This design was run with modified .lib files in place of the original ASAP7 PDK's. Gate delays, capacitances and power were changed (see the excerpt below), so these are not the results of the original ASAP7. The PDK's .lef, .gds and wire RC files are unchanged.

==> src/rtl/msi_snoop_controller.sv <==
// MSI snooping coherence controller: N private direct-mapped tag/state arrays,
// a round-robin arbiter onto one snoop bus, and a single transaction FSM that
// sequences lookup, victim write-back, snoop broadcast, owner write-back and fill.
module msi_snoop_controller #(
    parameter int unsigned NUM_CORES  = 2,
    parameter int unsigned LINES      = 4,
    parameter int unsigned ADDR_WIDTH = 8
) (
    input  logic                            clock,
    input  logic                            reset_n,
    input  logic [NUM_CORES-1:0]            req_valid,
    input  logic [NUM_CORES-1:0]            req_write,
    input  logic [NUM_CORES*ADDR_WIDTH-1:0] req_addr,
    output logic [NUM_CORES-1:0]            req_done,
    output logic                            req_hit,
    output logic                            bus_read_miss,
    output logic                            bus_write_miss,
    output logic                            bus_invalidate,
    output logic                            write_back,
    output logic                            abort_memory_access,
    output logic                            mem_req,
    output logic                            mem_write,
    output logic [ADDR_WIDTH-1:0]           mem_addr,
    input  logic                            mem_ack,
    input  logic [$clog2(NUM_CORES)-1:0]    dbg_core,
    input  logic [$clog2(LINES)-1:0]        dbg_index,
    output logic [1:0]                      dbg_state
);

    localparam int unsigned CoreW = $clog2(NUM_CORES);
    localparam int unsigned IdxW  = $clog2(LINES);
    localparam int unsigned TagW  = ADDR_WIDTH - IdxW;

    localparam logic [1:0] MsiI = 2'b00;
    localparam logic [1:0] MsiS = 2'b01;
    localparam logic [1:0] MsiM = 2'b10;

    typedef enum logic [2:0] {
        StIdle, StLookup, StVictimWb, StSnoop, StOwnerWb, StFill, StDone
    } fsm_e;

    fsm_e                  state_q, state_d;
    logic [CoreW-1:0]      core_q, core_d;
    logic [CoreW-1:0]      rr_q, rr_d;
    logic [ADDR_WIDTH-1:0] addr_q, addr_d;
    logic                  write_q, write_d;
    logic                  hit_q, hit_d;
    logic                  upgrade_q, upgrade_d;
    logic [TagW-1:0]       victim_tag_q, victim_tag_d;

    logic [TagW-1:0] tag_q  [NUM_CORES][LINES];
    logic [TagW-1:0] tag_d  [NUM_CORES][LINES];
    logic [1:0]      line_q [NUM_CORES][LINES];
    logic [1:0]      line_d [NUM_CORES][LINES];

    logic [NUM_CORES-1:0]  req_done_q, req_done_d;
    logic                  req_hit_q, req_hit_d;
    logic                  bus_rm_q, bus_rm_d, bus_wm_q, bus_wm_d, bus_inv_q, bus_inv_d;
    logic                  wb_q, wb_d, abort_q, abort_d;
    logic                  mem_req_q, mem_req_d, mem_write_q, mem_write_d;
    logic [ADDR_WIDTH-1:0] mem_addr_q, mem_addr_d;

    logic [IdxW-1:0] req_idx;
    logic [TagW-1:0] req_tag;
    logic [TagW-1:0] look_tag;
    logic [1:0]      look_st;
    logic            look_match;

    assign req_idx    = addr_q[IdxW-1:0];
    assign req_tag    = addr_q[ADDR_WIDTH-1:IdxW];
    assign look_tag   = tag_q[core_q][req_idx];
    assign look_st    = line_q[core_q][req_idx];
    // Encoding 11 is never written, so it never counts as a valid copy.
    assign look_match = (look_tag == req_tag) && (look_st == MsiS || look_st == MsiM);

    // Next transaction state, array updates and next registered outputs.
    always_comb begin
        int unsigned cand;
        logic        found;
        logic        owner;
        cand         = 0;
        found        = 1'b0;
        owner        = 1'b0;
        state_d      = state_q;
        core_d       = core_q;
        rr_d         = rr_q;
        addr_d       = addr_q;
        write_d      = write_q;
        hit_d        = hit_q;
        upgrade_d    = upgrade_q;
        victim_tag_d = victim_tag_q;
        tag_d        = tag_q;
        line_d       = line_q;

        unique case (state_q)
            StIdle: begin
                for (int unsigned i = 0; i < NUM_CORES; i++) begin
                    cand = (32'(rr_q) + i) % NUM_CORES;
                    if (!found && req_valid[cand]) begin
                        found   = 1'b1;
                        core_d  = CoreW'(cand);
                        addr_d  = req_addr[cand*ADDR_WIDTH +: ADDR_WIDTH];
                        write_d = req_write[cand];
                        rr_d    = CoreW'((cand + 1) % NUM_CORES);
                    end
                end
                if (found) state_d = StLookup;
            end
            StLookup: begin
                upgrade_d = 1'b0;
                hit_d     = 1'b0;
                if (look_match && (!write_q || look_st == MsiM)) begin
                    hit_d   = 1'b1;
                    state_d = StDone;
                end else if (look_match) begin
                    hit_d     = 1'b1;
                    upgrade_d = 1'b1;
                    state_d   = StSnoop;
                end else if (look_st == MsiM) begin
                    // Dirty line of a different tag must reach memory first.
                    victim_tag_d = look_tag;
                    state_d      = StVictimWb;
                end else begin
                    state_d = StSnoop;
                end
            end
            StVictimWb: begin
                if (mem_ack) begin
                    line_d[core_q][req_idx] = MsiI;
                    state_d                 = StSnoop;
                end
            end
            StSnoop: begin
                for (int unsigned c = 0; c < NUM_CORES; c++) begin
                    if (c != 32'(core_q) && tag_q[c][req_idx] == req_tag &&
                        (line_q[c][req_idx] == MsiS || line_q[c][req_idx] == MsiM)) begin
                        if (line_q[c][req_idx] == MsiM) owner = 1'b1;
                        if (upgrade_q || write_q) line_d[c][req_idx] = MsiI;
                        else                      line_d[c][req_idx] = MsiS;
                    end
                end
                if (owner)          state_d = StOwnerWb;
                else if (upgrade_q) state_d = StDone;
                else                state_d = StFill;
            end
            StOwnerWb: if (mem_ack) state_d = StDone;
            StFill:    if (mem_ack) state_d = StDone;
            StDone: begin
                tag_d[core_q][req_idx]  = req_tag;
                line_d[core_q][req_idx] = write_q ? MsiM : MsiS;
                state_d                 = StIdle;
            end
            default: state_d = StIdle;
        endcase

        // Outputs are registered, so decode them from the state being entered.
        mem_req_d   = (state_d == StVictimWb) || (state_d == StOwnerWb) || (state_d == StFill);
        mem_write_d = (state_d == StVictimWb) || (state_d == StOwnerWb);
        wb_d        = mem_write_d;
        if (state_d == StVictimWb) mem_addr_d = {victim_tag_d, addr_d[IdxW-1:0]};
        else if (mem_req_d)        mem_addr_d = addr_d;
        else                       mem_addr_d = '0;
        bus_rm_d   = (state_d == StSnoop) && !upgrade_d && !write_d;
        bus_wm_d   = (state_d == StSnoop) && !upgrade_d && write_d;
        bus_inv_d  = (state_d == StSnoop) && upgrade_d;
        abort_d    = (state_q == StOwnerWb) && (state_d == StDone);
        req_done_d = '0;
        if (state_d == StDone) req_done_d[core_d] = 1'b1;
        req_hit_d  = (state_d == StDone) && hit_d;
    end

    // All state and registered outputs; reset clears every line to I.
    always_ff @(posedge clock or negedge reset_n) begin
        if (!reset_n) begin
            state_q      <= StIdle;
            core_q       <= '0;
            rr_q         <= '0;
            addr_q       <= '0;
            write_q      <= 1'b0;
            hit_q        <= 1'b0;
            upgrade_q    <= 1'b0;
            victim_tag_q <= '0;
            for (int c = 0; c < NUM_CORES; c++) begin
                for (int l = 0; l < LINES; l++) begin
                    tag_q[c][l]  <= '0;
                    line_q[c][l] <= MsiI;
                end
            end
            req_done_q  <= '0;
            req_hit_q   <= 1'b0;
            bus_rm_q    <= 1'b0;
            bus_wm_q    <= 1'b0;
            bus_inv_q   <= 1'b0;
            wb_q        <= 1'b0;
            abort_q     <= 1'b0;
            mem_req_q   <= 1'b0;
            mem_write_q <= 1'b0;
            mem_addr_q  <= '0;
        end else begin
            state_q      <= state_d;
            core_q       <= core_d;
            rr_q         <= rr_d;
            addr_q       <= addr_d;
            write_q      <= write_d;
            hit_q        <= hit_d;
            upgrade_q    <= upgrade_d;
            victim_tag_q <= victim_tag_d;
            tag_q        <= tag_d;
            line_q       <= line_d;
            req_done_q   <= req_done_d;
            req_hit_q    <= req_hit_d;
            bus_rm_q     <= bus_rm_d;
            bus_wm_q     <= bus_wm_d;
            bus_inv_q    <= bus_inv_d;
            wb_q         <= wb_d;
            abort_q      <= abort_d;
            mem_req_q    <= mem_req_d;
            mem_write_q  <= mem_write_d;
            mem_addr_q   <= mem_addr_d;
        end
    end

    assign req_done            = req_done_q;
    assign req_hit             = req_hit_q;
    assign bus_read_miss       = bus_rm_q;
    assign bus_write_miss      = bus_wm_q;
    assign bus_invalidate      = bus_inv_q;
    assign write_back          = wb_q;
    assign abort_memory_access = abort_q;
    assign mem_req             = mem_req_q;
    assign mem_write           = mem_write_q;
    assign mem_addr            = mem_addr_q;
    assign dbg_state           = line_q[dbg_core][dbg_index];

endmodule

==> config.mk <==
export PLATFORM = asap7
export DESIGN_NAME = msi_snoop_controller
export DESIGN_NICKNAME = d
export VERILOG_FILES = /design/src/rtl/msi_snoop_controller.sv
export SDC_FILE = /design/constraint.sdc
export NUM_CORES = 1
export LEC_CHECK = 0
export BC_NLDM_LIB_FILES = /design/modified/asap7sc7p5t_AO_RVT_FF_nldm_211120.lib /design/modified/asap7sc7p5t_INVBUF_RVT_FF_nldm_220122.lib /design/modified/asap7sc7p5t_OA_RVT_FF_nldm_211120.lib /design/modified/asap7sc7p5t_SIMPLE_RVT_FF_nldm_211120.lib /design/modified/asap7sc7p5t_SEQ_RVT_FF_nldm_220123.lib
export CELL_PAD_IN_SITES_DETAIL_PLACEMENT = 1
export CELL_PAD_IN_SITES_GLOBAL_PLACEMENT = 1
export CORE_MARGIN = 0.75
export CORE_UTILIZATION = 35
export CORNER = BC
export CTS_CLUSTER_SIZE = 25
export DETAILED_ROUTE_END_ITERATION = 8
export DONT_BUFFER_PORTS = 1
export HOLD_SLACK_MARGIN = 3.0
export PLACE_DENSITY = 0.7
export SETUP_SLACK_MARGIN = 20.0
export SYNTH_ARGS = -nofsm -noshare
export SYNTH_HDL_FRONTEND = slang
export SYNTH_SLANG_ARGS = --single-unit
export TNS_END_PERCENT = 30
==> constraint.sdc <==
# times in ps, capacitances in fF
create_clock -name clock -period 560 [get_ports clock]
set_input_delay 28 -clock clock [delete_from_list [all_inputs] [get_ports clock]]
set_output_delay 28 -clock clock [all_outputs]
set_load 0.5 [all_outputs]
==> asap7_excerpts/config.mk <==
# Some lines of asap7/config.mk
# A value set with ?= is a default, which the design's own settings replace.
export DONT_USE_CELLS          = *x1p*_ASAP7* *xp*_ASAP7*
export DONT_USE_CELLS          += SDF* ICG*
export PLACE_DENSITY ?= 0.60
export MIN_ROUTING_LAYER       ?= M2
export MIN_CLK_ROUTING_LAYER   ?= M4
export MAX_ROUTING_LAYER       ?= M7
==> asap7_excerpts/tech.lef <==
# Some lines of asap7/lef/asap7_tech_1x_201209.lef
LAYER M2
  TYPE ROUTING ;
  DIRECTION HORIZONTAL ;
  WIDTH 0.018 ;
  PITCH 0.045 0.036 ;
END M2
LAYER M3
  TYPE ROUTING ;
  DIRECTION VERTICAL ;
  PITCH 0.036 ;
  WIDTH 0.018 ;
END M3
LAYER M4
  TYPE ROUTING ;
  DIRECTION HORIZONTAL ;
  PITCH 0.048 ;
  WIDTH 0.024 ;
END M4
LAYER M5
  TYPE ROUTING ;
  DIRECTION VERTICAL ;
  PITCH 0.048 ;
  WIDTH 0.024 ;
END M5
LAYER M6
  TYPE ROUTING ;
  DIRECTION HORIZONTAL ;
  PITCH 0.064 ;
  WIDTH 0.032 ;
END M6
LAYER M7
  TYPE ROUTING ;
  DIRECTION VERTICAL ;
  PITCH 0.064 ;
  WIDTH 0.032 ;
  TYPE ROUTING ;
  DIRECTION VERTICAL ;
END M7
# Some lines of asap7/lef/asap7sc7p5t_28_R_1x_220121a.lef
SITE asap7sc7p5t
  CLASS CORE ;
  SIZE 0.054 BY 0.270 ;
END asap7sc7p5t
==> asap7_excerpts/setRC.tcl <==
# Some lines of asap7/setRC.tcl
# kohm/um and fF/um, for estimates until the routed wires are extracted.
set_layer_rc -layer M2 -resistance 4.62311E-02 -capacitance 1.84542E-01
set_layer_rc -layer M3 -resistance 3.63251E-02 -capacitance 1.53955E-01
set_layer_rc -layer M4 -resistance 2.03083E-02 -capacitance 1.89434E-01
set_layer_rc -layer M5 -resistance 1.93005E-02 -capacitance 1.71593E-01
set_layer_rc -layer M6 -resistance 1.18619E-02 -capacitance 1.76146E-01
set_layer_rc -layer M7 -resistance 1.25311E-02 -capacitance 1.47030E-01
set_wire_rc -signal -resistance 3.23151E-02 -capacitance 1.73323E-01
set_wire_rc -clock -resistance 5.13971E-02 -capacitance 1.44549E-01
==> asap7_excerpts/modified/cells.lib <==
/* Modified .lib (not the original ASAP7 values) */
/* An excerpt, not the whole library; the values are the modified ones that the flow read. It holds,
   for a selection of cell families, the type with the most instances after synthesis (run 1). It
   also covers part of the worst setup path after layout (run 1). Some of that path's arcs have
   their delay table, with only the index points near the path's slews and loads. Where several
   tables fit an arc's edges, the slowest sets its delay; tables that set no delay on this path are
   left out. Further tables are examples, with their first few index points only. Units and nominal
   conditions, the same in each file, are given once. Everything else is left out. */
/* /design/modified/asap7sc7p5t_AO_RVT_FF_nldm_211120.lib (modified) */
library (asap7sc7p5t_AO_RVT_FF_nldm_211120) {
  delay_model : table_lookup;
  capacitive_load_unit (1,ff);
  leakage_power_unit : "1pW";
  time_unit : "1ps";
  voltage_unit : "1V";
  nom_voltage : 0.77;
  lu_table_template (delay_template_7x7_x1) {
    variable_1 : input_net_transition;
    variable_2 : total_output_net_capacitance;
  }
  cell (AO21x1_ASAP7_75t_R) {
    area : 0.08748;
    leakage_power () {
      value : 57.4106;
    }
    pin (Y) {
      direction : output;
      function : "(A1 * A2) + (B)";
      timing () {
        related_pin : "B";
        timing_sense : positive_unate;
        timing_type : combinational;
        when : "(!A1 * A2)";
        cell_fall (delay_template_7x7_x1) {
          index_1 ("5, 10, 20, 40");
          index_2 ("1.44, 2.88, 5.76");
          values ( \
            "26.0967, 31.8612, 42.3767", \
            "27.7938, 33.5412, 44.0729", \
            "31.0015, 36.7835, 47.3202", \
            "36.0319, 41.9328, 52.5516" \
          );
        }
      }
    }
    pin (A1) {
      direction : input;
      capacitance : 0.558007;
      rise_capacitance : 0.558007;
      fall_capacitance : 0.550437;
    }
    pin (A2) {
      direction : input;
      capacitance : 0.570756;
      rise_capacitance : 0.570756;
      fall_capacitance : 0.570601;
    }
    pin (B) {
      direction : input;
      capacitance : 0.571017;
      rise_capacitance : 0.564136;
      fall_capacitance : 0.571017;
    }
  }
}
/* /design/modified/asap7sc7p5t_INVBUF_RVT_FF_nldm_220122.lib (modified) */
library (asap7sc7p5t_INVBUF_RVT_FF_nldm_211120) {
  lu_table_template (delay_template_7x7_x1) {
    variable_1 : input_net_transition;
    variable_2 : total_output_net_capacitance;
  }
  cell (BUFx2_ASAP7_75t_R) {
    area : 0.0729;
    leakage_power () {
      value : 80.8901;
    }
    pin (Y) {
      direction : output;
      function : "A";
    }
    pin (A) {
      direction : input;
      capacitance : 0.54819;
      rise_capacitance : 0.54819;
      fall_capacitance : 0.547871;
    }
  }
  cell (BUFx3_ASAP7_75t_R) {
    area : 0.08748;
    pin (Y) {
      direction : output;
      function : "A";
      timing () {
        related_pin : "A";
        timing_sense : positive_unate;
        timing_type : combinational;
        cell_fall (delay_template_7x7_x1) {
          index_1 ("10, 20, 40");
          index_2 ("23.04, 46.08");
          values ( \
            "30.7199, 47.9086", \
            "33.6874, 50.8579", \
            "38.4589, 55.6385" \
          );
        }
      }
    }
    pin (A) {
      direction : input;
      capacitance : 0.658837;
      rise_capacitance : 0.658698;
      fall_capacitance : 0.658837;
    }
  }
  cell (INVx1_ASAP7_75t_R) {
    area : 0.04374;
    leakage_power () {
      value : 23.4837;
    }
    pin (Y) {
      direction : output;
      function : "!A";
      timing () {
        related_pin : "A";
        timing_sense : negative_unate;
        timing_type : combinational;
        cell_rise (delay_template_7x7_x1) {
          index_1 ("5, 10");
          index_2 ("0.72, 1.44, 2.88");
          values ( \
            "6.12619, 8.45559, 13.0169", \
            "7.86955, 10.4392, 14.98" \
          );
        }
      }
    }
    pin (A) {
      direction : input;
      capacitance : 0.60167;
      rise_capacitance : 0.601637;
      fall_capacitance : 0.60167;
    }
  }
}
/* /design/modified/asap7sc7p5t_OA_RVT_FF_nldm_211120.lib (modified) */
library (asap7sc7p5t_OA_RVT_FF_nldm_211120) {
  lu_table_template (delay_template_7x7_x1) {
    variable_1 : input_net_transition;
    variable_2 : total_output_net_capacitance;
  }
  power_lut_template (power_template_7x7_x1) {
    variable_1 : input_transition_time;
    variable_2 : total_output_net_capacitance;
  }
  cell (OA21x2_ASAP7_75t_R) {
    area : 0.10206;
    leakage_power () {
      value : 143.256;
    }
    pin (Y) {
      direction : output;
      function : "(A1 * B) + (A2 * B)";
      internal_power () {
        related_pin : "B";
        when : "(!A1 * A2)";
        rise_power (power_template_7x7_x1) {
          index_1 ("5, 10, 20");
          index_2 ("1.44, 2.88");
          values ( \
            "0.393558, 0.411771", \
            "0.382864, 0.399868", \
            "0.374243, 0.386411" \
          );
        }
      }
    }
    pin (A1) {
      direction : input;
      capacitance : 0.630724;
      rise_capacitance : 0.622322;
      fall_capacitance : 0.630724;
    }
    pin (A2) {
      direction : input;
      capacitance : 0.66146;
      rise_capacitance : 0.66146;
      fall_capacitance : 0.661389;
    }
    pin (B) {
      direction : input;
      capacitance : 0.649047;
      rise_capacitance : 0.649047;
      fall_capacitance : 0.641837;
    }
  }
  cell (OA222x2_ASAP7_75t_R) {
    area : 0.17496;
    pin (Y) {
      direction : output;
      function : "(A1 * B1 * C1) + (A1 * B1 * C2) + (A1 * B2 * C1) + (A1 * B2 * C2) + (A2 * B1 * C1) + (A2 * B1 * C2) + (A2 * B2 * C1) + (A2 * B2 * C2)";
      timing () {
        related_pin : "B1";
        timing_sense : positive_unate;
        timing_type : combinational;
        when : "(!A1 * A2 * !B2 * !C1 * C2)";
        cell_rise (delay_template_7x7_x1) {
          index_1 ("20, 40, 80");
          index_2 ("1.44, 2.88, 5.76");
          values ( \
            "32.0304, 35.5585, 41.3227", \
            "36.34, 39.8984, 45.6518", \
            "42.8092, 46.4593, 52.3172" \
          );
        }
      }
    }
    pin (A1) {
      direction : input;
      capacitance : 0.665905;
      rise_capacitance : 0.665706;
      fall_capacitance : 0.665905;
    }
    pin (A2) {
      direction : input;
      capacitance : 0.621548;
      rise_capacitance : 0.613513;
      fall_capacitance : 0.621548;
    }
    pin (B1) {
      direction : input;
      capacitance : 0.620291;
      rise_capacitance : 0.620291;
      fall_capacitance : 0.61329;
    }
    pin (B2) {
      direction : input;
      capacitance : 0.573832;
      rise_capacitance : 0.572452;
      fall_capacitance : 0.573832;
    }
    pin (C1) {
      direction : input;
      capacitance : 0.623871;
      rise_capacitance : 0.623871;
      fall_capacitance : 0.616554;
    }
    pin (C2) {
      direction : input;
      capacitance : 0.589814;
      rise_capacitance : 0.588773;
      fall_capacitance : 0.589814;
    }
  }
}
/* /design/modified/asap7sc7p5t_SIMPLE_RVT_FF_nldm_211120.lib (modified) */
library (asap7sc7p5t_SIMPLE_RVT_FF_nldm_250407) {
  lu_table_template (delay_template_7x7) {
    variable_1 : input_net_transition;
    variable_2 : total_output_net_capacitance;
  }
  power_lut_template (power_template_7x7) {
    variable_1 : input_transition_time;
    variable_2 : total_output_net_capacitance;
  }
  cell (AND3x1_ASAP7_75t_R) {
    area : 0.08748;
    cell_leakage_power : 62.5478;
    leakage_power () {
      value : 62.5478;
    }
    pin (Y) {
      direction : output;
      function : "(A * B * C)";
    }
    pin (A) {
      direction : input;
      capacitance : 0.561857;
      rise_capacitance : 0.561083;
      fall_capacitance : 0.561857;
    }
    pin (B) {
      direction : input;
      capacitance : 0.526704;
      rise_capacitance : 0.526704;
      fall_capacitance : 0.517097;
    }
    pin (C) {
      direction : input;
      capacitance : 0.555059;
      rise_capacitance : 0.555059;
      fall_capacitance : 0.544791;
    }
  }
  cell (AND4x2_ASAP7_75t_R) {
    area : 0.11664;
    pin (Y) {
      direction : output;
      function : "(A * B * C * D)";
      timing () {
        related_pin : "A";
        timing_sense : positive_unate;
        timing_type : combinational;
        cell_rise (delay_template_7x7) {
          index_1 ("10, 20");
          index_2 ("5.76, 11.52");
          values ( \
            "53.7862, 68.1584", \
            "57.9805, 72.3277" \
          );
        }
      }
    }
    pin (A) {
      direction : input;
      capacitance : 0.564889;
      rise_capacitance : 0.56396;
      fall_capacitance : 0.564889;
    }
    pin (B) {
      direction : input;
      capacitance : 0.527732;
      rise_capacitance : 0.527732;
      fall_capacitance : 0.518336;
    }
    pin (C) {
      direction : input;
      capacitance : 0.525776;
      rise_capacitance : 0.525776;
      fall_capacitance : 0.516075;
    }
    pin (D) {
      direction : input;
      capacitance : 0.541024;
      rise_capacitance : 0.541024;
      fall_capacitance : 0.530509;
    }
  }
  cell (NAND2x1_ASAP7_75t_R) {
    area : 0.08748;
    cell_leakage_power : 55.4973;
    leakage_power () {
      value : 55.4973;
    }
    pin (Y) {
      direction : output;
      function : "(!A) + (!B)";
      timing () {
        related_pin : "A";
        timing_sense : negative_unate;
        timing_type : combinational;
        cell_rise (delay_template_7x7) {
          index_1 ("5, 10");
          index_2 ("0.72, 1.44, 2.88");
          values ( \
            "7.91004, 9.95234, 13.9223", \
            "9.58186, 11.6364, 15.6333" \
          );
        }
      }
      internal_power () {
        related_pin : "B";
        rise_power (power_template_7x7) {
          index_1 ("5, 10, 20");
          index_2 ("0.72, 1.44, 2.88");
          values ( \
            "0.251222, 0.274667, 0.296119", \
            "0.22913, 0.24947, 0.27313", \
            "0.221319, 0.233488, 0.249813" \
          );
        }
      }
    }
    pin (A) {
      direction : input;
      capacitance : 0.927923;
      rise_capacitance : 0.927923;
      fall_capacitance : 0.898967;
    }
    pin (B) {
      direction : input;
      capacitance : 0.929273;
      rise_capacitance : 0.927888;
      fall_capacitance : 0.929273;
    }
  }
  cell (NOR2x1_ASAP7_75t_R) {
    area : 0.08748;
    cell_leakage_power : 27.065;
    leakage_power () {
      value : 27.065;
    }
    pin (Y) {
      direction : output;
      function : "(!A * !B)";
    }
    pin (A) {
      direction : input;
      capacitance : 1.35091;
      rise_capacitance : 1.30541;
      fall_capacitance : 1.35091;
    }
    pin (B) {
      direction : input;
      capacitance : 1.3692;
      rise_capacitance : 1.3692;
      fall_capacitance : 1.36677;
    }
  }
  cell (NOR3x1_ASAP7_75t_R) {
    area : 0.16038;
    pin (Y) {
      direction : output;
      function : "(!A * !B * !C)";
      timing () {
        related_pin : "C";
        timing_sense : negative_unate;
        timing_type : combinational;
        cell_rise (delay_template_7x7) {
          index_1 ("20, 40, 80");
          index_2 ("0.72, 1.44");
          values ( \
            "17.8368, 21.2116", \
            "20.8452, 24.6837", \
            "24.0226, 28.8343" \
          );
        }
      }
    }
    pin (A) {
      direction : input;
      capacitance : 1.77969;
      rise_capacitance : 1.77969;
      fall_capacitance : 1.77384;
    }
    pin (B) {
      direction : input;
      capacitance : 1.73165;
      rise_capacitance : 1.67055;
      fall_capacitance : 1.73165;
    }
    pin (C) {
      direction : input;
      capacitance : 1.68293;
      rise_capacitance : 1.61519;
      fall_capacitance : 1.68293;
    }
  }
  cell (OR3x1_ASAP7_75t_R) {
    area : 0.08748;
    cell_leakage_power : 53.1489;
    leakage_power () {
      value : 53.1489;
    }
    pin (Y) {
      direction : output;
      function : "(A) + (B) + (C)";
      timing () {
        related_pin : "A";
        timing_sense : positive_unate;
        timing_type : combinational;
        cell_rise (delay_template_7x7) {
          index_1 ("5, 10");
          index_2 ("0.72, 1.44, 2.88");
          values ( \
            "12.4819, 15.0826, 19.9572", \
            "14.2403, 16.8443, 21.7282" \
          );
        }
      }
    }
    pin (A) {
      direction : input;
      capacitance : 0.699454;
      rise_capacitance : 0.699454;
      fall_capacitance : 0.69814;
    }
    pin (B) {
      direction : input;
      capacitance : 0.65611;
      rise_capacitance : 0.643562;
      fall_capacitance : 0.65611;
    }
    pin (C) {
      direction : input;
      capacitance : 0.691507;
      rise_capacitance : 0.677484;
      fall_capacitance : 0.691507;
    }
  }
  cell (TIEHIx1_ASAP7_75t_R) {
    area : 0.04374;
    cell_leakage_power : 0.588095;
    leakage_power () {
      value : 0.588095;
    }
    pin (H) {
      direction : output;
      function : "1";
    }
  }
  cell (XNOR2x2_ASAP7_75t_R) {
    area : 0.16038;
    cell_leakage_power : 186.782;
    leakage_power () {
      value : 186.782;
    }
    pin (Y) {
      direction : output;
      function : "(A * B) + (!A * !B)";
      timing () {
        related_pin : "A";
        timing_sense : non_unate;
        timing_type : combinational;
        cell_rise (delay_template_7x7) {
          index_1 ("5, 10, 20");
          index_2 ("1.44, 2.88");
          values ( \
            "20.3206, 22.5426", \
            "21.4529, 23.6802", \
            "23.4346, 25.6591" \
          );
        }
      }
    }
    pin (A) {
      direction : input;
      capacitance : 1.02813;
      rise_capacitance : 1.02204;
      fall_capacitance : 1.02813;
    }
    pin (B) {
      direction : input;
      capacitance : 0.963623;
      rise_capacitance : 0.963623;
      fall_capacitance : 0.872306;
    }
  }
}
/* /design/modified/asap7sc7p5t_SEQ_RVT_FF_nldm_220123.lib (modified) */
library (asap7sc7p5t_SEQ_RVT_FF_nldm_220123) {
  lu_table_template (delay_template_7x7) {
    variable_1 : input_net_transition;
    variable_2 : total_output_net_capacitance;
  }
  power_lut_template (passive_power_template_7x1) {
    variable_1 : input_transition_time;
  }
  cell (DFFASRHQNx1_ASAP7_75t_R) {
    area : 0.37908;
    leakage_power () {
      value : 127.75;
    }
    pin (QN) {
      direction : output;
      function : "IQN";
      timing () {
        related_pin : "CLK";
        timing_sense : non_unate;
        timing_type : rising_edge;
        cell_fall (delay_template_7x7) {
          index_1 ("20, 40, 80");
          index_2 ("0.72, 1.44");
          values ( \
            "53.1138, 58.2061", \
            "58.509, 63.5969", \
            "65.6759, 70.7576" \
          );
        }
      }
    }
    pin (CLK) {
      direction : input;
      capacitance : 0.548436;
      rise_capacitance : 0.548436;
      fall_capacitance : 0.548224;
      internal_power () {
        when : "(!D * !RESETN * !SETN * !QN)";
        rise_power (passive_power_template_7x1) {
          index_1 ("5, 10");
          values ( \
            "0.317775, 0.313177" \
          );
        }
      }
    }
    pin (D) {
      direction : input;
      capacitance : 0.679538;
      rise_capacitance : 0.679538;
      fall_capacitance : 0.676357;
    }
    pin (RESETN) {
      direction : input;
      capacitance : 0.875171;
      rise_capacitance : 0.875171;
      fall_capacitance : 0.87233;
    }
    pin (SETN) {
      direction : input;
      capacitance : 1.26926;
      rise_capacitance : 1.2667;
      fall_capacitance : 1.26926;
    }
    ff (IQN,IQNN) {
      clear : "!SETN";
      clocked_on : "CLK";
      next_state : "!D";
      preset : "!RESETN";
    }
  }
}
The following results are with the modified .lib, not the original.
### Use of the excerpt's cells after synthesis (run 1)

Cells by type:

| cell type | count | area (um^2) |
|---|---|---|
| DFFASRHQNx1 | 103 | 39.045 |
| NAND2x1 | 86 | 7.523 |
| INVx1 | 75 | 3.280 |
| OA21x2 | 63 | 6.430 |
| AO21x1 | 48 | 4.199 |
| BUFx2 | 37 | 2.697 |
| AND3x1 | 33 | 2.887 |
| OR3x1 | 19 | 1.662 |
| NOR2x1 | 15 | 1.312 |
| NOR3x1 | 4 | 0.642 |
| XNOR2x2 | 4 | 0.642 |
| BUFx3 | 3 | 0.262 |
| OA222x2 | 1 | 0.175 |
| AND4x2 | 1 | 0.117 |
| TIEHIx1 | 1 | 0.044 |
| types not in the excerpt (26) | 191 | 23.940 |
| all cells | 684 | 94.857 |

### Cell delays on the worst setup path of the routed design (run 1)

With extracted wires. A load is pins plus wire; the timer also models wire resistance, so a delay can differ from the table's value at that load.

| start of the path | value |
|---|---|
| path kind | reg2reg |
| launch clock arrival | 49.6 ps |

Arc by arc:

| cell type | timing arc | transitions | input wire delay (ps) | slew at the input (ps) | fanout | load capacitance (fF) | arc delay (ps) |
|---|---|---|---|---|---|---|---|
| DFFASRHQNx1 | CLK to QN | rise to fall | 0.0 | 25.9 | 2 | 1.40 | 59.4 |
| BUFx3 | A to Y | fall to fall | 0.1 | 24.3 | 30 | 25.54 | 31.1 |
| AND2x2 | A to Y | fall to fall | 7.6 | 53.9 | 13 | 11.22 | 63.6 |
| OA211x2 | B to Y | fall to fall | 2.6 | 55.0 | 1 | 0.78 | 46.2 |
| AO21x1 | B to Y | fall to fall | 0.1 | 11.7 | 3 | 3.21 | 35.1 |
| NOR3x1 | C to Y | fall to rise | 0.3 | 31.8 | 1 | 0.69 | 19.5 |
| OA222x2 | B1 to Y | rise to rise | 0.1 | 35.2 | 2 | 2.73 | 38.3 |
| AND3x4 | B to Y | rise to rise | 0.5 | 17.8 | 5 | 4.50 | 39.2 |
| AO21x1 | A2 to Y | rise to rise | 0.8 | 21.5 | 2 | 1.26 | 27.2 |
| AND4x2 | A to Y | rise to rise | 0.0 | 17.7 | 9 | 5.81 | 56.6 |
| AO32x2 | B1 to Y | rise to rise | 1.4 | 42.0 | 1 | 0.81 | 44.7 |

| end of the path | value |
|---|---|
| arrival time | 524.1 ps |
| required time | 592.2 ps |
| path slack | 68.0 ps |

The following results are with the modified .lib, not the original.
==> flow_summary.json, run 1 <==
{
  "critical_path.reg2reg.endpoint": "mem_addr[6]",
  "layout_common_cells": "DFFASRHQNx1_ASAP7_75t_R, TIEHIx1_ASAP7_75t_R, NAND2x1_ASAP7_75t_R",
  "dr_total_vias": 6963,
  "timing.rr.start": "addr_q[0]",
  "synth_seq_cells": 103,
  "synth.distinct_cells": 41,
  "dieArea_um2": 323,
  "worst-slew-pin-transition_ps": 240,
  "p_leak_nw": 42.6,
  "worst_ir_drop_vdd_mv": 6.34,
  "m3_wirelength_mm": 1.11,
  "crit_path_cell_trace": "BUFx3 > AND2x2 > OA211x2 > AO21x1 > NOR3x1 > OA222x2 > AND3x4 > AO21x1 > AND4x2 > AO32x2",
  "cp_startpoint_kind": "flop",
  "clock-sinks": 103,
  "critical_path.max_stage_delay_ps": 64,
  "die_h_um": 18.0,
  "dp_worst_setup_slack_ps": 77.6,
  "drv_cap": 0,
  "worstRegToRegCells": 10,
  "timing_hold_violations_final": 0,
  "timing.hold.worst.start": "req_addr[2]",
  "globalRouteOverflowTotal": 0,
  "wl_m2_um": 973,
  "syn_area_um2": 94.9,
  "max_freq_mhz": 2030,
  "setup_viol_count_final": 0,
  "cts-buffers-inserted": 9,
  "cp_data_arrival_time_ps": 524,
  "setup_total_negative_slack_ps": 0,
  "first_pass_iters": 3,
  "fin_crit_sh_pct": 87.9,
  "insertedDiodeCount": 0,
  "timing.max_slew.rel_slack_pct": 25.1,
  "postSynthCellCount": 684,
  "route.detailed.wl_per_inst_um": 2.50,
  "post_route_cells_drive_above_1_share_pct": 27.7,
  "clock_tree.buffer_depth": 2,
  "cts_setup_buffers": 0,
  "worstSetupPathType": "flop to flop",
  "insertion_delay_ps": 52,
  "num_rows": 60,
  "wire_length_of_the_first_global_routing_pass_mm": 3.55,
  "m4_length_um": 196,
  "drc": 0,
  "worst_slack_ps": 68.0,
  "setup.reg_to_reg.worst_slack_ps": 68,
  "synth_seq_area_share_pct": 41.2,
  "synth-warning-count": 1,
  "hpwlAfterDp_mm": 1.63,
  "cp-end-kind": "flop",
  "avgViaCountPerCell": 7.53,
  "tritoncts_clock_tree": "done",
  "final.min_clock_period_ps": 492,
  "cts-htree-levels": 3,
  "gp_congestion": 0.564,
  "critPathSlowestCell": "AND2x2_ASAP7_75t_R",
  "initial_utilization_pct": 35.7,
  "grt_start_max_net_pins": 63,
  "drt-total-wl_mm": 2.31,
  "io_buffer_count": 0,
  "powerDensity_mw_per_mm2": 19600,
  "hold_path_class": "input port to flop",
  "antenna_violating_nets_post_route": 0,
  "unrepaired_setup_endpoints_after_global_routing": "false",
  "drv_slew": 0,
  "gr-usage-all-layers_pct": 8.74,
  "peak_fanout_along_the_critical_path": 30,
  "core_region_area_um2": 266,
  "cell_seen_most_often_among_critical_path_stages": "AO21x1_ASAP7_75t_R",
  "fin_hold_ws_ps": 5.93,
  "post_cts_hold_buffer_count": 37,
  "critPathRequiredTime_ps": 592,
  "worstHoldEndpoint": "addr_q[2]",
  "skew_ps": 7.65,
  "dieWidth_um": 18.0,
  "clockRootBuffer": "BUFx4_ASAP7_75t_R",
  "layout-area-overhead-vs-synth_pct": 11.0,
  "worst_setup_hold_path_clk_slew_ps": 26,
  "vias_in_the_first_global_route": 6213,
  "hold_path_depth": 4,
  "run_status": "completed",
  "nets": 826,
  "drt_iter0_markers": 156,
  "top_level_ports": 46,
  "syn-mean-instance-area_um2": 0.139
}
stage by stage:
step | instance area [um2] | power, W | util, % | cells
2_1_floorplan | 99.3 | 0.00174 | - | 786
4_1_cts | 105 | 0.00206 | 39.6 | 925
3_5_place_dp | 99.9 | 0.00181 | 37.6 | 872
6_report | 105 | 0.00206 | 39.6 | 925
3_3_place_gp | 99.9 | 0.00181 | 37.6 | 872
5_1_grt | 105 | 0.00213 | 39.6 | 925
cell families (layout without fill, tap and decap cells):
family,Yosys count,after routing,synth area share [%]
flip-flops,103,103,41.2
buffers and inverters,124,143,7.89
XOR/XNOR,7,7,1.18
other,1,103,0.0461
AND/OR/NAND/NOR,205,205,19.8
AO/OA/AOI/OAI,244,244,29.9
report_power, final:
group | internal, W | switching [W]
Sequential | 0.000423 | 0.000134
Clock | 0.0000863 | 0.000116
Combinational | 0.000750 | 0.000552
how the worst max path moves through the flow:
stage | from | to | cells after the start
final | addr_q[0] | mem_addr[6] | 10
after global routing | addr_q[1] | mem_addr[6] | 10
after CTS | addr_q[1] | mem_addr[6] | 10
after detailed placement | addr_q[1] | mem_addr[6] | 10
after global placement | addr_q[0] | mem_addr[6] | 10
after floorplan | addr_q[0] | mem_addr[6] | 10
cell usage after synthesis:
cell type | n | area [um2]
DFFASRHQNx1_ASAP7_75t_R | 103 | 39.0
NAND2x1_ASAP7_75t_R | 86 | 7.52
INVx1_ASAP7_75t_R | 75 | 3.28
OA21x2_ASAP7_75t_R | 63 | 6.43
AO21x1_ASAP7_75t_R | 48 | 4.20
OA211x2_ASAP7_75t_R | 45 | 5.25
BUFx2_ASAP7_75t_R | 37 | 2.70
AND3x1_ASAP7_75t_R | 33 | 2.89
OAI22x1_ASAP7_75t_R | 26 | 3.79
AND2x2_ASAP7_75t_R | 21 | 1.84
AOI21x1_ASAP7_75t_R | 20 | 2.33
OR3x1_ASAP7_75t_R | 19 | 1.66
NOR2x1_ASAP7_75t_R | 15 | 1.31
AOI22x1_ASAP7_75t_R | 12 | 1.75
OAI21x1_ASAP7_75t_R | 9 | 1.05
AND4x1_ASAP7_75t_R | 8 | 0.816
AO32x1_ASAP7_75t_R | 7 | 0.816
OR2x2_ASAP7_75t_R | 7 | 0.612
AND5x1_ASAP7_75t_R | 5 | 0.583
AO211x2_ASAP7_75t_R | 4 | 0.933
AOI211x1_ASAP7_75t_R | 4 | 0.700
NOR3x1_ASAP7_75t_R | 4 | 0.642
XNOR2x2_ASAP7_75t_R | 4 | 0.642
BUFx3_ASAP7_75t_R | 3 | 0.262
OR4x1_ASAP7_75t_R | 3 | 0.306
XOR2x2_ASAP7_75t_R | 3 | 0.481
BUFx12f_ASAP7_75t_R | 2 | 0.525
BUFx4f_ASAP7_75t_R | 2 | 0.233
BUFx6f_ASAP7_75t_R | 2 | 0.292
INVx2_ASAP7_75t_R | 2 | 0.117
OA31x2_ASAP7_75t_R | 2 | 0.437
AND3x4_ASAP7_75t_R | 1 | 0.204
AND4x2_ASAP7_75t_R | 1 | 0.117
AO22x1_ASAP7_75t_R | 1 | 0.131
AO31x2_ASAP7_75t_R | 1 | 0.233
AO32x2_ASAP7_75t_R | 1 | 0.131
INVx3_ASAP7_75t_R | 1 | 0.0729
NAND2x2_ASAP7_75t_R | 1 | 0.146
NAND3x1_ASAP7_75t_R | 1 | 0.160
OA222x2_ASAP7_75t_R | 1 | 0.175
TIEHIx1_ASAP7_75t_R | 1 | 0.0437
registers in the layout, indices dropped and copies added, names as in the netlist:
name,cells
mem_addr,8
mem_write,1
abort_memory_access,1
bus_write_miss,1
hit_q,1
state_q,3
line_q,16
rr_q,1
tag_q,48
req_done,2
victim_tag_q,6
mem_req,1
write_q,1
bus_read_miss,1
core_q,1
addr_q,8
req_hit,1
bus_invalidate,1
upgrade_q,1
critical path: cells and delay by family, from the launching register on:
family	cells	cell delay, ps
buffers and inverters	1	31
AO/OA/AOI/OAI	5	191
AND/OR/NAND/NOR	4	179
flip-flops	1	59
area by class of cell:
class,instances,area (um2)
clock buffers,9,0.919
clock inverters,7,1.69
fillers,1622,161
inverters,78,3.47
multi-input cells,456,48.3
flip-flops and latches,103,39.0
well taps,120,3.50
tie cells,103,4.51
repair buffers,49,3.91
layer usage:
| layer | share of wire, % | track usage, % | vias up |
|---|---|---|---|
| M4 | 8.5 | 1.95 | 33 |
| M6 | 0 | 0 | 0 |
| M1 | - | - | 2514 |
| M5 | 1.5 | 1.51 | 0 |
| M7 | 0 | 0 | - |
| M2 | 42 | 22.0 | 4034 |
| M3 | 48 | 17.3 | 382 |
No activity file was read; power rests on OpenSTA's default activity.
==> inputs of run 2 (changes only) <==
ABC_AREA = 1   (was not set)
PLACE_DENSITY = 0.71   (was 0.7)
The following results are with the modified .lib, not the original.
==> flow_summary.json, run 2 <==
{
  "run_status": "completed",
  "skew_ps": 5.42,
  "clock-sinks": 103,
  "worstSetupPathType": "flop to flop",
  "drt_iter0_markers": 176,
  "yosys.cell_count.top_type": "NAND2x1_ASAP7_75t_R",
  "insertedDiodeCount": 0,
  "route.detailed.wl_per_inst_um": 2.25,
  "top_level_ports": 46,
  "clock_tree.buffer_depth": 2,
  "cp_startpoint_kind": "flop",
  "mostFrequentLayoutCell": "NAND2x1_ASAP7_75t_R",
  "reg.largest.list": "tag_q (48), line_q (16)",
  "fin_hold_ws_ps": 4.94,
  "finalCoreUtilization_pct": 37.6,
  "powerDensity_mw_per_mm2": 16900,
  "synth.distinct_cells": 34,
  "timing.rr.start": "addr_q[0]",
  "setup_total_negative_slack_ps": 0,
  "layout_common_cells": "NAND2x1_ASAP7_75t_R, INVx1_ASAP7_75t_R, DFFASRHQNx1_ASAP7_75t_R, TIEHIx1_ASAP7_75t_R, OAI21x1_ASAP7_75t_R",
  "critPathRequiredTime_ps": 594,
  "syn-mean-instance-area_um2": 0.120,
  "synth_seq_cells": 103,
  "gr-usage-all-layers_pct": 8.38,
  "cts-buffers-inserted": 9,
  "drc": 0,
  "first_pass_iters": 3,
  "worstHoldEndpoint": "addr_q[3]",
  "vias_in_the_first_global_route": 7686,
  "post_route_cells_drive_above_1_share_pct": 11.5,
  "synth.cells.most_frequent": "NAND2x1_ASAP7_75t_R, INVx1_ASAP7_75t_R, DFFASRHQNx1_ASAP7_75t_R",
  "drv_slew": 0,
  "timing.hold.worst.start": "req_addr[3]",
  "hold_path_class": "input port to flop",
  "synth-warning-count": 1,
  "largest_register_ffs": 48,
  "io_buffer_count": 0,
  "layout-area-overhead-vs-synth_pct": 6.22,
  "unrepaired_setup_endpoints_after_global_routing": "false",
  "critical_path.reg2reg.endpoint": "mem_addr[4]",
  "peak_fanout_along_the_critical_path": 28,
  "synth_seq_area_share_pct": 31.5,
  "globalRouteOverflowTotal": 0,
  "power.internal_w": 0.00110,
  "tritoncts_clock_tree": "done",
  "worstRegToRegCells": 16,
  "p_leak_nw": 56.2,
  "worst_slack_ps": 107,
  "max_freq_mhz": 2210,
  "hold_path_depth": 3,
  "synth-main-ff-cell": "DFFASRHQNx1_ASAP7_75t_R",
  "power.switching_w": 0.00112,
  "num_rows": 69,
  "avgViaCountPerCell": 6.81,
  "power_switching_share_pct": 50.5,
  "syn_area_um2": 124,
  "die_h_um": 20.3,
  "worst-slew-pin-transition_ps": 153,
  "hpwlAfterDp_mm": 2.05,
  "antenna_violating_nets_post_route": 0,
  "dieArea_um2": 412,
  "cts-htree-levels": 3,
  "clkPwrFrac_pct": 9.3,
  "cp_data_arrival_time_ps": 487,
  "gp_congestion": 0.547,
  "leading_post_synthesis_cells_by_cell_area": "DFFASRHQNx1_ASAP7_75t_R, NAND2x1_ASAP7_75t_R, NAND3x1_ASAP7_75t_R",
  "worst_ir_drop_vdd_mv": 4.00,
  "timing.max_slew.rel_slack_pct": 52.2,
  "synth_top_area_share_pct": 31.5,
  "clockRootBuffer": "BUFx4_ASAP7_75t_R",
  "grt_start_max_net_pins": 70,
  "dr_total_vias": 8534,
  "worst_setup_hold_path_clk_slew_ps": 30,
  "nets": 1137,
  "setup.reg_to_reg.worst_slack_ps": 107,
  "synth_largest_area_cell": "DFFASRHQNx1_ASAP7_75t_R",
  "dieWidth_um": 20.3,
  "core_region_area_um2": 350,
  "final.min_clock_period_ps": 453,
  "combinationalPowerShare_pct": 67.5,
  "seq_power_share_pct": 23.1,
  "cp-end-kind": "flop",
  "wire_length_of_the_first_global_routing_pass_mm": 4.27,
  "timing_hold_violations_final": 0,
  "drv_cap": 0,
  "initial_utilization_pct": 35.4,
  "dp_worst_setup_slack_ps": 128,
  "drt-total-wl_mm": 2.82,
  "asyncSetResetFlopFracSynth_pct": 100,
  "largest-register": "tag_q",
  "insertion_delay_ps": 52,
  "postSynthCellCount": 1028,
  "setup_viol_count_final": 0,
  "fin_crit_sh_pct": 80.9
}
==> run 2: metal layers <==
layer,vias up,part of all wire (%),global-route usage [%],wire length (um)
M3,355,49,16.8,1380
M5,0,1.1,1.17,32
M7,-,0,0,0
M2,4927,42,20.7,1190
M4,36,7.8,2.10,221
M1,3216,-,-,-
M6,0,0,0,0
==> run 2: cell families after synthesis <==
kind of cell / Yosys count / synth area share [%]
buf+inv: 243 / 11.5
simple gates: 468 / 37.9
flops: 103 / 31.5
compound gates: 205 / 18.0
other cells: 1 / 0.0353
xor+xnor: 8 / 1.05
==> run 2: area by class of cell <==
cell class,instances,area (um2)
tie,103,4.51
multi-input combinational,681,70.5
sequential,103,39.0
tap,138,4.02
clock inverter,7,1.75
clock buffer,9,0.919
inverter,193,8.94
fill,2213,219
timing repair buffer,20,1.85
==> run 2: timing repair <==
| item | CTS | global route |
|---|---|---|
| endpoints found under the hold margin | 106 | 2 |
| setup buffers | 0 | 0 |
| hold buffers | 9 | 2 |
==> run 2: metrics by stage <==
stage	power [W]	instance area (um2)	instances
4_1_cts	0.00223	131	1252
2_1_floorplan	0.00195	128	1130
3_3_place_gp	0.00200	128	1227
6_report	0.00223	132	1254
3_5_place_dp	0.00201	128	1227
5_1_grt	0.00231	132	1254
==> run 2: worst max-delay path by stage <==
stage,end,slack [ps],start
after floorplan,mem_addr[2],233,addr_q[0]
after global placement,mem_addr[5],134,addr_q[0]
after detailed placement,mem_addr[4],128,addr_q[0]
after CTS,mem_addr[4],121,addr_q[0]
after global routing,mem_addr[4],104,addr_q[0]
final,mem_addr[4],107,addr_q[0]
==> run 2: power by group through the flow <==
stage               sequential (W)  clock [W]  combinational [W]
floorplan                 0.000483          0            0.00147
global placement          0.000522          0            0.00147
detailed placement        0.000521          0            0.00148
CTS                       0.000516   0.000210            0.00150
global route              0.000524   0.000219            0.00157
finish                    0.000515   0.000208            0.00150
==> run 2: worst max-delay path: stages (launching register included) <==
cell                     delay, ps
DFFASRHQNx1_ASAP7_75t_R        103
BUFx3_ASAP7_75t_R               43
NAND3x1_ASAP7_75t_R             57
NAND2x1_ASAP7_75t_R             12
NAND2x1_ASAP7_75t_R             10
NAND2x1_ASAP7_75t_R              9
OAI21x1_ASAP7_75t_R             12
NAND2x1_ASAP7_75t_R             14
NAND2x2_ASAP7_75t_R             16
NOR2x2_ASAP7_75t_R              14
NAND3x1_ASAP7_75t_R             17
OAI21x1_ASAP7_75t_R             24
INVx4_ASAP7_75t_R               15
NAND2x2_ASAP7_75t_R             12
NOR2x2_ASAP7_75t_R              25
NAND2x1_ASAP7_75t_R             10
NAND2x1_ASAP7_75t_R             10
==> inputs of run 3 (changes only) <==
clock period = 420 ps   (was 560 ps; I/O delays follow)
The following results are with the modified .lib, not the original.
==> flow_summary.json, run 3 (synthesis results as in run 2) <==
{
  "layout-area-overhead-vs-synth_pct": 8.78,
  "cp-end-kind": "flop",
  "dieArea_um2": 412,
  "drt-total-wl_mm": 2.84,
  "skew_ps": 5.52,
  "io_buffer_count": 0,
  "powerDensity_mw_per_mm2": 23100,
  "largest-register": "tag_q",
  "critPathRequiredTime_ps": 453,
  "cell_seen_most_often_among_critical_path_stages": "NAND3x1_ASAP7_75t_R",
  "register_area_um2": 39.0,
  "route.detailed.wl_per_inst_um": 2.19,
  "fin_hold_ws_ps": 5.58,
  "vias_in_the_first_global_route": 8061,
  "power.total_w": 0.00311,
  "cts-htree-levels": 3,
  "top_level_ports": 46,
  "unrepaired_setup_endpoints_after_global_routing": "false",
  "power.switching_w": 0.00150,
  "drc": 0,
  "num_rows": 69,
  "area_of_all_placed_cells_without_fillers_um2": 135,
  "peak_fanout_along_the_critical_path": 18,
  "setup_viol_count_final": 0,
  "timing_hold_violations_final": 0,
  "power_switching_share_pct": 48.3,
  "nets": 1181,
  "run_status": "completed",
  "placement_stage_cell_area_um2": 130,
  "crit_path_cell_trace": "BUFx10 > INVx8 > BUFx6f > NAND3x1 > NAND2x1 > INVx1 > NAND3x1 > NAND3x1 > NOR2x1 > NAND3x1 > NAND3x1 > NAND2x2 > NAND2x2 > NOR2x2 > NAND2x1 > NAND2x1",
  "largest_register_ffs": 48,
  "insertion_delay_ps": 51,
  "fillers": 2227,
  "tritoncts_clock_tree": "done",
  "clock-sinks": 103,
  "gr-usage-all-layers_pct": 8.44,
  "final.min_clock_period_ps": 389,
  "clock_tree.buffer_depth": 2,
  "hpwlAfterDp_mm": 2.10,
  "p_leak_nw": 59.5,
  "critPathSlowestCell": "DFFASRHQNx1_ASAP7_75t_R",
  "timing.max_slew.rel_slack_pct": 39.8,
  "worstSetupPathType": "flop to flop",
  "max_freq_mhz": 2570,
  "initial_utilization_pct": 35.4,
  "drv_slew": 0,
  "worst_ir_drop_vdd_mv": 5.06,
  "clockRootBuffer": "BUFx4_ASAP7_75t_R",
  "wire_length_of_the_first_global_routing_pass_mm": 4.31,
  "core_region_area_um2": 350,
  "layout_common_cells": "NAND2x1_ASAP7_75t_R, INVx1_ASAP7_75t_R, DFFASRHQNx1_ASAP7_75t_R, TIEHIx1_ASAP7_75t_R, OAI21x1_ASAP7_75t_R",
  "post_route_cells_drive_above_1_share_pct": 15.1,
  "setup_total_negative_slack_ps": 0,
  "grt_start_max_net_pins": 104,
  "worst-slew-pin-transition_ps": 193,
  "globalRouteOverflowTotal": 0,
  "fin_crit_sh_pct": 92.5,
  "insertedDiodeCount": 0,
  "die_h_um": 20.3,
  "cp_startpoint_kind": "flop",
  "critical_path.max_stage_delay_ps": 67,
  "antenna_violating_nets_post_route": 0,
  "cp_data_arrival_time_ps": 422,
  "drv_cap": 0,
  "power.internal_w": 0.00161,
  "hold_path_class": "input port to flop",
  "clkPwrFrac_pct": 8.7,
  "seq_power_share_pct": 21.3,
  "reg.largest.list": "tag_q (48), line_q (16)",
  "gp_congestion": 0.557,
  "first_pass_iters": 3,
  "cts-buffers-inserted": 9,
  "avgViaCountPerCell": 6.70,
  "multi_input_comb_area_um2": 70.6,
  "combinationalPowerShare_pct": 70.0,
  "drt_iter0_markers": 160,
  "dr_total_vias": 8696,
  "worst_setup_hold_path_clk_slew_ps": 25,
  "dieWidth_um": 20.3,
  "mostFrequentLayoutCell": "NAND2x1_ASAP7_75t_R"
}
run 3: changes by cell type in the layout (fill, tap and decap cells not counted), moves of 2 or more:
cell | before | now
INVx1_ASAP7_75t_R | 182 | 180
INVx4_ASAP7_75t_R | 4 | 2
BUFx4f_ASAP7_75t_R | 0 | 2
BUFx3_ASAP7_75t_R | 8 | 35
INVx2_ASAP7_75t_R | 5 | 7
BUFx6f_ASAP7_75t_R | 1 | 5
BUFx2_ASAP7_75t_R | 9 | 21
CKINVDCx6p67_ASAP7_75t_R | 3 | 0
run 3: critical path: cells and delay by family, from the launching register on:
kind	cells	cell delay [ps]
buffers and inverters	4	75
DFF	1	67
and+or+nand+nor	12	208
run 3: timing repair:
action / in CTS / in global routing
setup endpoints to repair: 0 / 9
hold buffers: 18 / 4
setup buffers: 0 / 8
hold endpoints to repair: 112 / 5
run 3: area by class of cell:
type	instances	area share (%)
clock buffers	12	0.909
flip-flops and latches	103	29.0
tie cells	103	3.34
well taps	138	2.99
multi-input cells	681	52.4
repair buffers	64	4.38
clock inverters	4	0.303
inverters	193	6.66
run 3: worst paths after layout:
path                                       to  slack (ps)  cells after the start         start
worst max-delay path              mem_addr[6]          31                     16     addr_q[0]
worst min-delay path                addr_q[3]           6                      3  req_addr[11]
worst max register to register    mem_addr[6]          31                     16     addr_q[0]
worst min register to register          hit_q          48                      1         hit_q
max in group asynchronous           tag_q[22]         340                      5       reset_n
min in group asynchronous       bus_read_miss          11                      5       reset_n
run 3: routing by layer:
metal	vias up	wire, um	global-route usage [%]
M1	3304	-	-
M2	5029	1180	20.3
M3	329	1460	17.7
M4	34	172	1.65
M5	0	29	1.19
M6	0	0	0
M7	-	0	0
run 3: metrics by stage:
| stage | cells | utilization (%) | setup slack [ps] |
|---|---|---|---|
| CTS | 1285 | 38.1 | 32.0 |
| global placement | 1251 | 37.2 | 41.1 |
| finish | 1298 | 38.5 | 31.4 |
| floorplan | 1130 | - | 92.7 |
| detailed placement | 1251 | 37.2 | 37.6 |
| global route | 1298 | 38.5 | 19.9 |
run 3: power groups by stage:
stage	sequential [W]	combinational (W)	clock, W
2_1_floorplan	0.000643	0.00196	0
3_3_place_gp	0.000672	0.00206	0
3_5_place_dp	0.000672	0.00207	0
4_1_cts	0.000663	0.00211	0.000271
5_1_grt	0.000673	0.00227	0.000282
6_report	0.000662	0.00218	0.000269
